`src/rtl/layer4_stream_ctrl.sv`:
```
// Streaming access controller for the layer4 dual-port SRAM: port A fills a frame
// from a producer, port B streams it out in order through a small prefetch FIFO.
module layer4_stream_ctrl #(
    parameter int DEPTH = 144,
    parameter int AW    = 8,
    parameter int DW    = 128,
    parameter int PF    = 2
) (
    input  logic          clk,
    input  logic          rst,
    input  logic          clr,
    input  logic          wr_valid,
    output logic          wr_ready,
    input  logic [DW-1:0] wr_data,
    output logic          rd_valid,
    input  logic          rd_ready,
    output logic [DW-1:0] rd_data,
    output logic          rd_last,
    output logic          frame_done,
    output logic [AW-1:0] wr_cnt,
    output logic [AW-1:0] sram_A,
    output logic          sram_WEAN,
    output logic          sram_OEA,
    output logic [DW-1:0] sram_DIA,
    output logic [AW-1:0] sram_B,
    output logic          sram_WEBN,
    output logic          sram_OEB,
    output logic [DW-1:0] sram_DIB,
    input  logic [DW-1:0] sram_DOB
);

    localparam int IW = (PF > 1) ? $clog2(PF) : 1;
    localparam int CW = $clog2(PF + 2);
    localparam logic [AW-1:0] DEPTH_A  = AW'(DEPTH);
    localparam logic [AW-1:0] LAST_A   = AW'(DEPTH - 1);
    localparam logic [CW-1:0] PF_C     = CW'(PF);
    localparam logic [IW-1:0] LAST_IDX = IW'(PF - 1);

    logic [AW-1:0] wr_ptr, rd_iss, rd_cnt, b_addr;
    logic          inflight;
    logic [DW-1:0] fifo_mem [PF];
    logic [IW-1:0] head, tail;
    logic [CW-1:0] fifo_cnt, credit;
    logic          wr_fire, issue, push, pop;

    // Both sides use valid/ready: a word moves in a cycle where valid and ready are
    // both high; valid never depends on ready, and clr forces both readies/valids low.
    assign wr_ready   = (wr_ptr < DEPTH_A) & ~clr;
    assign wr_fire    = wr_valid & wr_ready;
    assign rd_valid   = (fifo_cnt != '0) & ~clr;
    assign pop        = rd_valid & rd_ready;
    assign rd_data    = fifo_mem[head];
    assign rd_last    = rd_valid & (rd_cnt == LAST_A);
    assign frame_done = pop & (rd_cnt == LAST_A);
    assign wr_cnt     = wr_ptr;

    // Credit counts the slot freed by this cycle's pop so the FIFO can stream at full rate.
    assign push   = inflight & ~clr;
    assign credit = fifo_cnt + CW'(inflight) - CW'(pop);
    assign issue  = ~clr & (rd_iss < wr_ptr) & (credit < PF_C);

    assign sram_A    = wr_ptr;
    assign sram_WEAN = ~wr_fire;
    assign sram_OEA  = 1'b0;
    assign sram_DIA  = wr_data;
    assign sram_B    = issue ? rd_iss : b_addr;
    assign sram_WEBN = 1'b1;
    assign sram_OEB  = issue;
    assign sram_DIB  = '0;

    always_ff @(posedge clk or posedge rst) begin
        if (rst) begin
            wr_ptr   <= '0;
            rd_iss   <= '0;
            rd_cnt   <= '0;
            b_addr   <= '0;
            inflight <= 1'b0;
            head     <= '0;
            tail     <= '0;
            fifo_cnt <= '0;
        end else if (clr || frame_done) begin
            wr_ptr   <= '0;
            rd_iss   <= '0;
            rd_cnt   <= '0;
            inflight <= 1'b0;
            head     <= '0;
            tail     <= '0;
            fifo_cnt <= '0;
            if (clr) b_addr <= '0;
        end else begin
            if (wr_fire) wr_ptr <= wr_ptr + 1'b1;
            if (issue) begin
                rd_iss <= rd_iss + 1'b1;
                b_addr <= rd_iss;
            end
            inflight <= issue;
            if (push) tail <= (tail == LAST_IDX) ? '0 : tail + 1'b1;
            if (pop) begin
                head   <= (head == LAST_IDX) ? '0 : head + 1'b1;
                rd_cnt <= rd_cnt + 1'b1;
            end
            fifo_cnt <= fifo_cnt + CW'(push) - CW'(pop);
        end
    end

    // SRAM read data lands here one cycle after its issue.
    always_ff @(posedge clk) begin
        if (push) fifo_mem[tail] <= sram_DOB;
    end

endmodule
```
`config.mk`:
```
export PLATFORM = ihp-sg13g2
export DESIGN_NAME = layer4_stream_ctrl
export DESIGN_NICKNAME = d
export VERILOG_FILES = /design/src/rtl/layer4_stream_ctrl.sv
export SDC_FILE = /design/constraint.sdc
export NUM_CORES = 1
export LEC_CHECK = 0
export BUFFER_PORTS_ARGS = -buffer_cell sg13g2_buf_2
export CORE_UTILIZATION = 39
export DETAILED_ROUTE_END_ITERATION = 16
export PLACE_DENSITY = 0.67
export SYNTH_ARGS = -nofsm -noshare
export SYNTH_HDL_FRONTEND = slang
export SYNTH_SLANG_ARGS = --single-unit
export TNS_END_PERCENT = 100
```
`constraint.sdc`:
```
create_clock -name clk -period 2.45 [get_ports clk]
set_input_delay 0.1225 -clock clk [delete_from_list [all_inputs] [get_ports clk]]
set_output_delay 0.1225 -clock clk [all_outputs]
set_load 0.01 [all_outputs]
```
`ihp-sg13g2_excerpts/config.mk`:
```
# From ihp-sg13g2/config.mk (excerpt)
# A value set with ?= is a default, which the design's own settings replace.
export DONT_USE_CELLS += \
sg13g2_lgcp_1 \
sg13g2_sighold \
sg13g2_slgcp_1 \
sg13g2_dfrbp_2
export CORE_MARGIN ?= 17.5
export PLACE_DENSITY ?= 0.65
export MIN_ROUTING_LAYER    ?= Metal2
export MAX_ROUTING_LAYER    ?= Metal5
```
`ihp-sg13g2_excerpts/tech.lef`:
```
# From ihp-sg13g2/lef/sg13g2_tech.lef (excerpt)
LAYER Metal1
  TYPE ROUTING ;
  DIRECTION HORIZONTAL ;
  PITCH 0.42 ;
  WIDTH 0.16 ;
END Metal1
LAYER Metal2
  TYPE ROUTING ;
  DIRECTION VERTICAL ;
  PITCH 0.48 ;
  WIDTH 0.20 ;
END Metal2
LAYER Metal3
  TYPE ROUTING ;
  DIRECTION HORIZONTAL ;
  PITCH 0.42 ;
  WIDTH 0.20 ;
END Metal3
LAYER Metal4
  TYPE ROUTING ;
  DIRECTION VERTICAL ;
  PITCH 0.48 ;
  WIDTH 0.20 ;
END Metal4
LAYER Metal5
  TYPE ROUTING ;
  DIRECTION HORIZONTAL ;
  PITCH 0.42 ;
  WIDTH 0.20 ;
END Metal5
# From ihp-sg13g2/lef/sg13g2_stdcell.lef (excerpt)
SITE CoreSite
  CLASS CORE ;
  SIZE 0.48 BY 3.78 ;
END CoreSite
```
`ihp-sg13g2_excerpts/setRC.tcl`:
```
# From ihp-sg13g2/setRC.tcl (excerpt)
# kohm/um and pF/um, for estimates until the routed wires are extracted.
set_layer_rc -layer Metal2 -resistance 2.53519E-03 -capacitance 1.69121E-04
set_layer_rc -layer Metal3 -resistance 1.54329E-03 -capacitance 1.82832E-04
set_layer_rc -layer Metal4 -resistance 6.31424E-04 -capacitance 1.66454E-04
set_layer_rc -layer Metal5 -resistance 6.84051E-04 -capacitance 8.57431E-05
set_wire_rc -signal -resistance 2.07259E-03 -capacitance 1.73072E-04
set_wire_rc -clock -resistance 2.48603E-03 -capacitance 1.44812E-04
```
`ihp-sg13g2_excerpts/cells.lib`:
```
/* Excerpt of the cell library that the flow read, with its values unchanged. Cells: for some kinds
   of gate, the type with the most instances after synthesis. It also covers part of the worst setup
   path after layout. Some of that path's arcs have their delay table, with only the index points
   near the path's slews and loads. Where several tables fit an arc's edges, the slowest sets its
   delay; tables that set no delay on this path are left out. Other cells, attributes and tables are
   omitted. */
/* ihp-sg13g2/lib/sg13g2_stdcell_typ_1p20V_25C.lib */
library (sg13g2_stdcell_typ_1p20V_25C) {
  delay_model : table_lookup;
  capacitive_load_unit (1,pf);
  leakage_power_unit : "1pW";
  time_unit : "1ns";
  voltage_unit : "1V";
  nom_temperature : 25;
  nom_voltage : 1.2;
  operating_conditions (sg13g2_stdcell_typ_1p20V_25C) {
    process : 1;
    temperature : 25;
    voltage : 1.2;
  }
  lu_table_template (TIMING_DELAY_7x7ds1) {
    variable_1 : input_net_transition;
    variable_2 : total_output_net_capacitance;
  }
  cell (sg13g2_buf_1) {
    area : 7.2576;
    cell_leakage_power : 110.317;
    pin (X) {
      direction : "output";
      function : "A";
      timing () {
        related_pin : "A";
        timing_sense : positive_unate;
        timing_type : combinational;
        cell_rise (TIMING_DELAY_7x7ds1) {
          index_1 ("0.0186, 0.0966, 0.174");
          index_2 ("0.0234, 0.039");
          values ( \
            "0.115315, 0.158891", \
            "0.149228, 0.192875", \
            "0.170779, 0.214343" \
          );
        }
      }
    }
    pin (A) {
      direction : "input";
      capacitance : 0.00226339;
      rise_capacitance : 0.00229273;
      fall_capacitance : 0.00223405;
    }
  }
  cell (sg13g2_dfrbpq_1) {
    area : 48.9888;
    cell_leakage_power : 510.516;
    pin (Q) {
      direction : "output";
      function : "IQ";
      timing () {
        related_pin : "CLK";
        timing_sense : non_unate;
        timing_type : rising_edge;
        cell_rise (TIMING_DELAY_7x7ds1) {
          index_1 ("0.0186, 0.0966, 0.174");
          index_2 ("0.001, 0.0234, 0.039");
          values ( \
            "0.156312, 0.221556, 0.264872", \
            "0.193883, 0.259702, 0.303134", \
            "0.219552, 0.28525, 0.328671" \
          );
        }
      }
    }
    pin (CLK) {
      direction : "input";
      capacitance : 0.00276968;
      rise_capacitance : 0.00296935;
      fall_capacitance : 0.00253673;
    }
    pin (D) {
      direction : "input";
      capacitance : 0.00141962;
      rise_capacitance : 0.00140953;
      fall_capacitance : 0.00142972;
    }
    pin (RESET_B) {
      direction : "input";
      capacitance : 0.00508666;
      rise_capacitance : 0.00509659;
      fall_capacitance : 0.00507838;
    }
    ff (IQ,IQN) {
      clear : "RESET_B'";
      clocked_on : "CLK";
      next_state : "D";
    }
  }
  cell (sg13g2_mux2_1) {
    area : 18.144;
    cell_leakage_power : 246.339;
    pin (X) {
      direction : "output";
      function : "(!S*A0)+(S*A1)";
      timing () {
        related_pin : "S";
        timing_sense : negative_unate;
        timing_type : combinational;
        when : "(A0 * !A1)";
        cell_fall (TIMING_DELAY_7x7ds1) {
          index_1 ("0.0186, 0.0966, 0.174, 0.3294");
          index_2 ("0.001, 0.0234");
          values ( \
            "0.138607, 0.204684", \
            "0.171992, 0.237997", \
            "0.193266, 0.259153", \
            "0.223782, 0.289763" \
          );
        }
      }
    }
    pin (A0) {
      direction : "input";
      capacitance : 0.00278055;
      rise_capacitance : 0.00282301;
      fall_capacitance : 0.00273808;
    }
    pin (A1) {
      direction : "input";
      capacitance : 0.00288461;
      rise_capacitance : 0.0029269;
      fall_capacitance : 0.00284232;
    }
    pin (S) {
      direction : "input";
      capacitance : 0.00505031;
      rise_capacitance : 0.00509659;
      fall_capacitance : 0.00500403;
    }
  }
  cell (sg13g2_nand2_2) {
    area : 10.8864;
    pin (Y) {
      direction : "output";
      function : "!(A*B)";
      timing () {
        related_pin : "A";
        timing_sense : negative_unate;
        timing_type : combinational;
        cell_fall (TIMING_DELAY_7x7ds1) {
          index_1 ("0.174, 0.3294");
          index_2 ("0.001, 0.0468, 0.078");
          values ( \
            "0.0604594, 0.205843, 0.277278", \
            "0.0763355, 0.262417, 0.345925" \
          );
        }
      }
    }
    pin (A) {
      direction : "input";
      capacitance : 0.00559162;
      rise_capacitance : 0.00568422;
      fall_capacitance : 0.00549903;
    }
    pin (B) {
      direction : "input";
      capacitance : 0.00571313;
      rise_capacitance : 0.00595231;
      fall_capacitance : 0.00547395;
    }
  }
  cell (sg13g2_nor2_2) {
    area : 10.8864;
    pin (Y) {
      direction : "output";
      function : "!(A+B)";
      timing () {
        related_pin : "A";
        timing_sense : negative_unate;
        timing_type : combinational;
        cell_rise (TIMING_DELAY_7x7ds1) {
          index_1 ("0.0186, 0.0966, 0.174");
          index_2 ("0.001, 0.0234");
          values ( \
            "0.0393946, 0.106203", \
            "0.0627281, 0.136898", \
            "0.0745904, 0.16073" \
          );
        }
      }
    }
    pin (A) {
      direction : "input";
      capacitance : 0.00580332;
      rise_capacitance : 0.0057576;
      fall_capacitance : 0.00584904;
    }
    pin (B) {
      direction : "input";
      capacitance : 0.00560432;
      rise_capacitance : 0.00575112;
      fall_capacitance : 0.00545751;
    }
  }
}
```
### Word-level counts from Yosys, hierarchy flattened

Memory sizes are Yosys's and may differ from the RTL's.
Index checks and enable logic that the tools add are counted.

* input port bits: 261
* output and inout port bits: 416
* RAM bits: 256
* word-level logic and storage cells: 59
* memories: 1
* register bits: 37

* multiplexer cells: 19
* $add $sub $neg: 9
* eq/ne operators: 2
* $lt $le $gt $ge: 3
* reductions and logical operators: 6
* bitwise operators: 11

Memories
* fifo_mem: depth 2, width 128, read ports 1, clocked after Yosys merged registers in 0, wr ports 1, line 41 `logic [DW-1:0] fifo_mem [PF];`

Operators by type and width (number)
* $mux 8: 9
* $add 8x1->8 const B: 3
* $reduce_bool 2->1: 5
* $and 1x1->1: 9
* $mux 1: 9
* $eq 8x8->1 const B: 1
* $lt 8x8->1: 1
* $lt 8x8->1 const B: 1
* $add 2x1->2: 2
* $sub 2x1->2: 2
* $add 1x1->1 const B: 2
* $lt 2x2->1 const B: 1
* $mux 2: 1
* $ne 2x2->1 const B: 1
* $not 1->1: 2
* $logic_or 1x1->1: 1

### Logic depth before layout (Yosys ltp)

* depth after elaboration: 8
* depth in mapped cells: 10

### Worst setup path before layout

Ideal clock, no wire load.

* path type: register to register
* start point: reg inflight
* end point: reg rd_iss[3]
* stages on the path, launching flop included: 9
* slack: 1.083 ns
* library setup time: 0.122 ns
* arrival time: 1.245 ns
* path buffers: 2
* cell sequence: dfrbpq_1 -> buf_16 -> nor2b_1 -> mux2_1 -> a221oi_1 -> and2_1 -> buf_8 -> and4_1 -> mux2_1

* cells in the longest elaborated chain, start to end: 5

RTL lines
* start, declared: line 40 `logic inflight;`
* start signal, assigned: line 96 `inflight <= issue;`
* $add 2x1->2: line 59 `assign credit = fifo_cnt + CW'(inflight) - CW'(pop);`
* $sub 2x1->2: line 59
* $lt 2x2->1: line 60 `assign issue = ~clr & (rd_iss < wr_ptr) & (credit < PF_C);`
* $and 1x1->1: line 60
* $reduce_bool 2->1 (no line)
* end signal, assigned: line 93 `rd_iss <= rd_iss + 1'b1;`
* end, declared: line 39 `logic [AW-1:0] wr_ptr, rd_iss, rd_cnt, b_addr;`

Every way passes these cells.
A chain may end at the register's enable or synchronous reset.

### Final worst setup path

* start point: reg inflight
* end point: out sram_B[4]

* cells in the longest elaborated chain, start to end: 5

RTL lines
* $add 2x1->2: line 59
* $sub 2x1->2: line 59
* $lt 2x2->1: line 60
* $and 1x1->1: line 60
* $mux 8
* end, declared: line 25 `output logic [AW-1:0] sram_B,`

Every way passes these cells.

### Use of the excerpt's cells after synthesis

Instances and area
* mux2_1: number 407, area of all instances 7384.6 µm²
* buf_1: number 299, area of all instances 2170.0 µm²
* dfrbpq_1: number 293, area of all instances 14353.7 µm²
* nor2_2: number 5, area of all instances 54.4 µm²
* nand2_2: number 1, area of all instances 10.9 µm²
* types not in the excerpt (32): number 182, area of all instances 1997.6 µm²
* total: number 1187, area of all instances 25971.3 µm²

### Worst setup path after layout, arc by arc

Extracted parasitics: loads include the wires, and delays are computed at the effective capacitance, not at the whole load.

* path type: register to output
* clock arrival at the launching flip-flop: 0.3155 ns

Arcs
* dfrbpq_1: arc CLK to Q, transitions rise to rise, wire delay to the input 0.0000 ns, input transition 0.0263 ns, fanout 7, load capacitance 0.0312 pF, arc delay 0.2469 ns, arrival at the output 0.5624 ns
* nor2b_1: arc B_N to Y, transitions rise to rise, wire delay to the input 0.0004 ns, input transition 0.1322 ns, fanout 1, load capacitance 0.0061 pF, arc delay 0.1454 ns, arrival at the output 0.7082 ns
* mux2_1: arc S to X, transitions rise to fall, wire delay to the input 0.0000 ns, input transition 0.0688 ns, fanout 1, load capacitance 0.0043 pF, arc delay 0.1698 ns, arrival at the output 0.8781 ns
* a221oi_1: arc B2 to Y, transitions fall to rise, wire delay to the input 0.0000 ns, input transition 0.0395 ns, fanout 2, load capacitance 0.0108 pF, arc delay 0.2022 ns, arrival at the output 1.0803 ns
* nand2_2: arc A to Y, transitions rise to fall, wire delay to the input 0.0001 ns, input transition 0.1954 ns, fanout 3, load capacitance 0.0175 pF, arc delay 0.1169 ns, arrival at the output 1.1974 ns
* nor2_2: arc A to Y, transitions fall to rise, wire delay to the input 0.0001 ns, input transition 0.0892 ns, fanout 4, load capacitance 0.0222 pF, arc delay 0.1298 ns, arrival at the output 1.3273 ns
* buf_1: arc A to X, transitions rise to rise, wire delay to the input 0.0002 ns, input transition 0.1120 ns, fanout 6, load capacitance 0.0366 pF, arc delay 0.1901 ns, arrival at the output 1.5176 ns
* mux2_1: arc S to X, transitions rise to fall, wire delay to the input 0.0004 ns, input transition 0.1546 ns, fanout 1, load capacitance 0.0052 pF, arc delay 0.2002 ns, arrival at the output 1.7183 ns
* buf_2: arc A to X, transitions fall to fall, wire delay to the input 0.0001 ns, input transition 0.0426 ns, fanout 1, load capacitance 0.0130 pF, arc delay 0.0883 ns, arrival at the output 1.8066 ns

* arrival time: 1.8068 ns
* data required time: 2.3275 ns
* slack: 0.5207 ns

==> reports/metrics.cfg <==
[setup_path]
cp_max_fo=7
cp_common_cell=mux2_1
crit_family=simple AND/OR/NAND/NOR gates
max_stage_delay_ps=250
cp_cell_sequence=nor2b_1 > mux2_1 > a221oi_1 > nand2_2 > nor2_2 > buf_1 > mux2_1 > buf_2
cp.buffers_inverters=2
crit_arrival_ps=1810
slowest_stage=dfrbpq_1
cp.required_ps=2330
startpoint_type=flip-flop
critPathKind=flip-flop to output port
end_kind=output port

[timing]
period_share=0.787
slew_headroom=0.821
drv_fanout=0
skew_ps=3.73
rsz0062_at_grt=false
final.setup.tns_ps=0
finalHoldViolCount=0
tightest_slew_ps=449
layout_min_cycle_time_ps=1930
final_max_slew_viol_count=0
finalSetupViolCount=0
max_freq_mhz=518

[clock_tree]
cts_setup_buffers=0
cts-htree-levels=3
clkTransAtPathRegs_ps=30
cts_root_buf=buf_8
cts_sinks=293
cts_resized=0
clk-insertion-delay-late_ps=320
cts_buffers=46
clock_path_buffers=3
cts_tree=done

[final_layout]
layout_commonest_cell=mux2_1
drive_above_1_share=0.201
fin_area_um2=33500
syn_to_final_growth_pct=29.1
insertedDiodeCount=0
layout_common_cells=407 x mux2_1, 295 x buf_2, 293 x dfrbpq_1
nNetsFinal=2053

[floorplan]
io_pins=677
dieArea_um2=85900
core_um2=65300
rows=67
n_tap_cell=0
die_w_um=293
start_util=0.398
fp.dieH_um=293

[status]
outcome=finished clean

[drt]
dr.pass1.iters=4
vias=9050
routed-wl-metal3_mm=24.5
wirelength_mm=54.4
dr_wl_metal4_um=446
wl_per_cell_um=30.3
drt-initial-drc-count=274
drtAntennaViolNets=0
metal2_length_mm=29.5
post-route-drc-count=0
via_per_inst=5.04

[logic_synthesis]
synth_comb_area_leader=multiplexers
yosys.area_share.xor_xnor=0.0106
yosysWarnings=1
yosys.cell_types.count=37
synthSimpleGateAreaFrac=0.0404
synth_area_um2=26000
synth_ff_type=dfrbpq_1
synthMuxAreaShare=0.284
synth_compound_area_frac=0.00636
synthCells=1187
synth_seq_cells=293
ys_seq_area_frac=0.553
syn-mean-instance-area_um2=21.9

[grt]
first_global_vias=10200
antenna_found_initial=0
grt_max_degree=9
track_usage=0.0794
overflow=0
grt_pass1_wl_mm=78.6

[run]
cap_violations=0

[pwr]
ir_worst_vdd_mv=6.95
leakage_nw=2250
pwr_density_cell_nw_per_um2=459

[placement]
dpl_cell_area_um2=29400
port_buffers=290
gp_congestion=0.602
hpwlAfterDp_mm=42.5

[hold_path]
min_path_type=input pin to flip-flop

area by class of cell:
cell class,count,area [um2]
inverter,7,38.1
timing repair buffer,506,5420
clock buffer,50,2050
multi-input combinational,552,8880
tie,386,2800
fill,3463,31700
sequential,293,14400
per-stage QoR:
stage          total power, mW  hold WS (ps)   util  instances  setup WS (ps)
2_1_floorplan             10.2           252      -       1571           1080
3_5_place_dp              11.2           245  0.450       1616            794
6_report                  15.4          37.5  0.514       1794            521
5_1_grt                   16.0          13.2  0.514       1794            363
3_3_place_gp              11.2           245  0.450       1616            773
4_1_cts                   15.5          3.12  0.513       1793            483
final timing paths:
path                                             endpoint  cells after the start  slack, ps                       from
worst max-delay path                            sram_B[4]                      8        520         inflight$_DFF_PP0_
worst min-delay path             fifo_mem[0][8]$_DFFE_PP_                      2         40                sram_DOB[8]
worst max register to register      b_addr[1]$_DFFE_PP0P_                      7        890         inflight$_DFF_PP0_
worst min register to register  fifo_mem[1][19]$_DFFE_PP_                      1        310  fifo_mem[1][19]$_DFFE_PP_
max in group asynchronous           b_addr[0]$_DFFE_PP0P_                      4       1840                        rst
min in group asynchronous           rd_cnt[3]$_DFFE_PP0P_                      2         60                        rst
per-layer routing:
metal   GRT usage  part of all wire  vias to the layer above
Metal2      0.190              0.54                     4121
Metal4    0.00174            0.0082                        0
Metal3      0.131              0.45                       86
Metal5          0                 0                        -
Metal1          -                 -                     4843
repair_timing:
item                                    in CTS  in global routing
endpoints found under the setup margin       0                  0
hold buffers                               127                  1
endpoints found under the hold margin      252                  1
cell usage after synthesis, drive strengths merged, types with 3 or more instances:
library cell / number / area, um2
nand2b: 5 / 45.4
inv: 7 / 38.1
buf: 333 / 2690
xnor2: 11 / 160
nor2: 34 / 265
nand4: 4 / 43.5
mux2: 407 / 7380
nand2: 9 / 68.9
nor2b: 18 / 163
a21oi: 6 / 59.9
nor3: 6 / 68.9
and3: 5 / 63.5
nand3: 4 / 36.3
o21ai: 3 / 27.2
dfrbpq: 293 / 14400
a21o: 3 / 38.1
xor2: 8 / 116
nor4: 4 / 65.3
and2: 14 / 127
kinds of logic (layout without fill, tap and decap cells):
logic type             count (synthesis)  after routing
AO/OA/AOI/OAI                         15             15
XOR/XNOR                              19             19
flip-flops                           293            293
AND/OR/NAND/NOR                      111            111
buffers and inverters                340            563
other                                  2            386
multiplexers                         407            407
report_power, final:
group / switching, mW / internal (mW)
combinational: 1.15 / 1.66
clock: 1.40 / 2.66
sequential: 0.392 / 8.13
sequential cells by signal, indices dropped and copies added (netlist names):
name      flops
fifo_cnt      2
sram_A        8
tail          1
inflight      1
b_addr        8
rd_iss        8
fifo_mem    256
head          1
rd_cnt        8
Note: power is estimated with default switching activity, not from simulation.
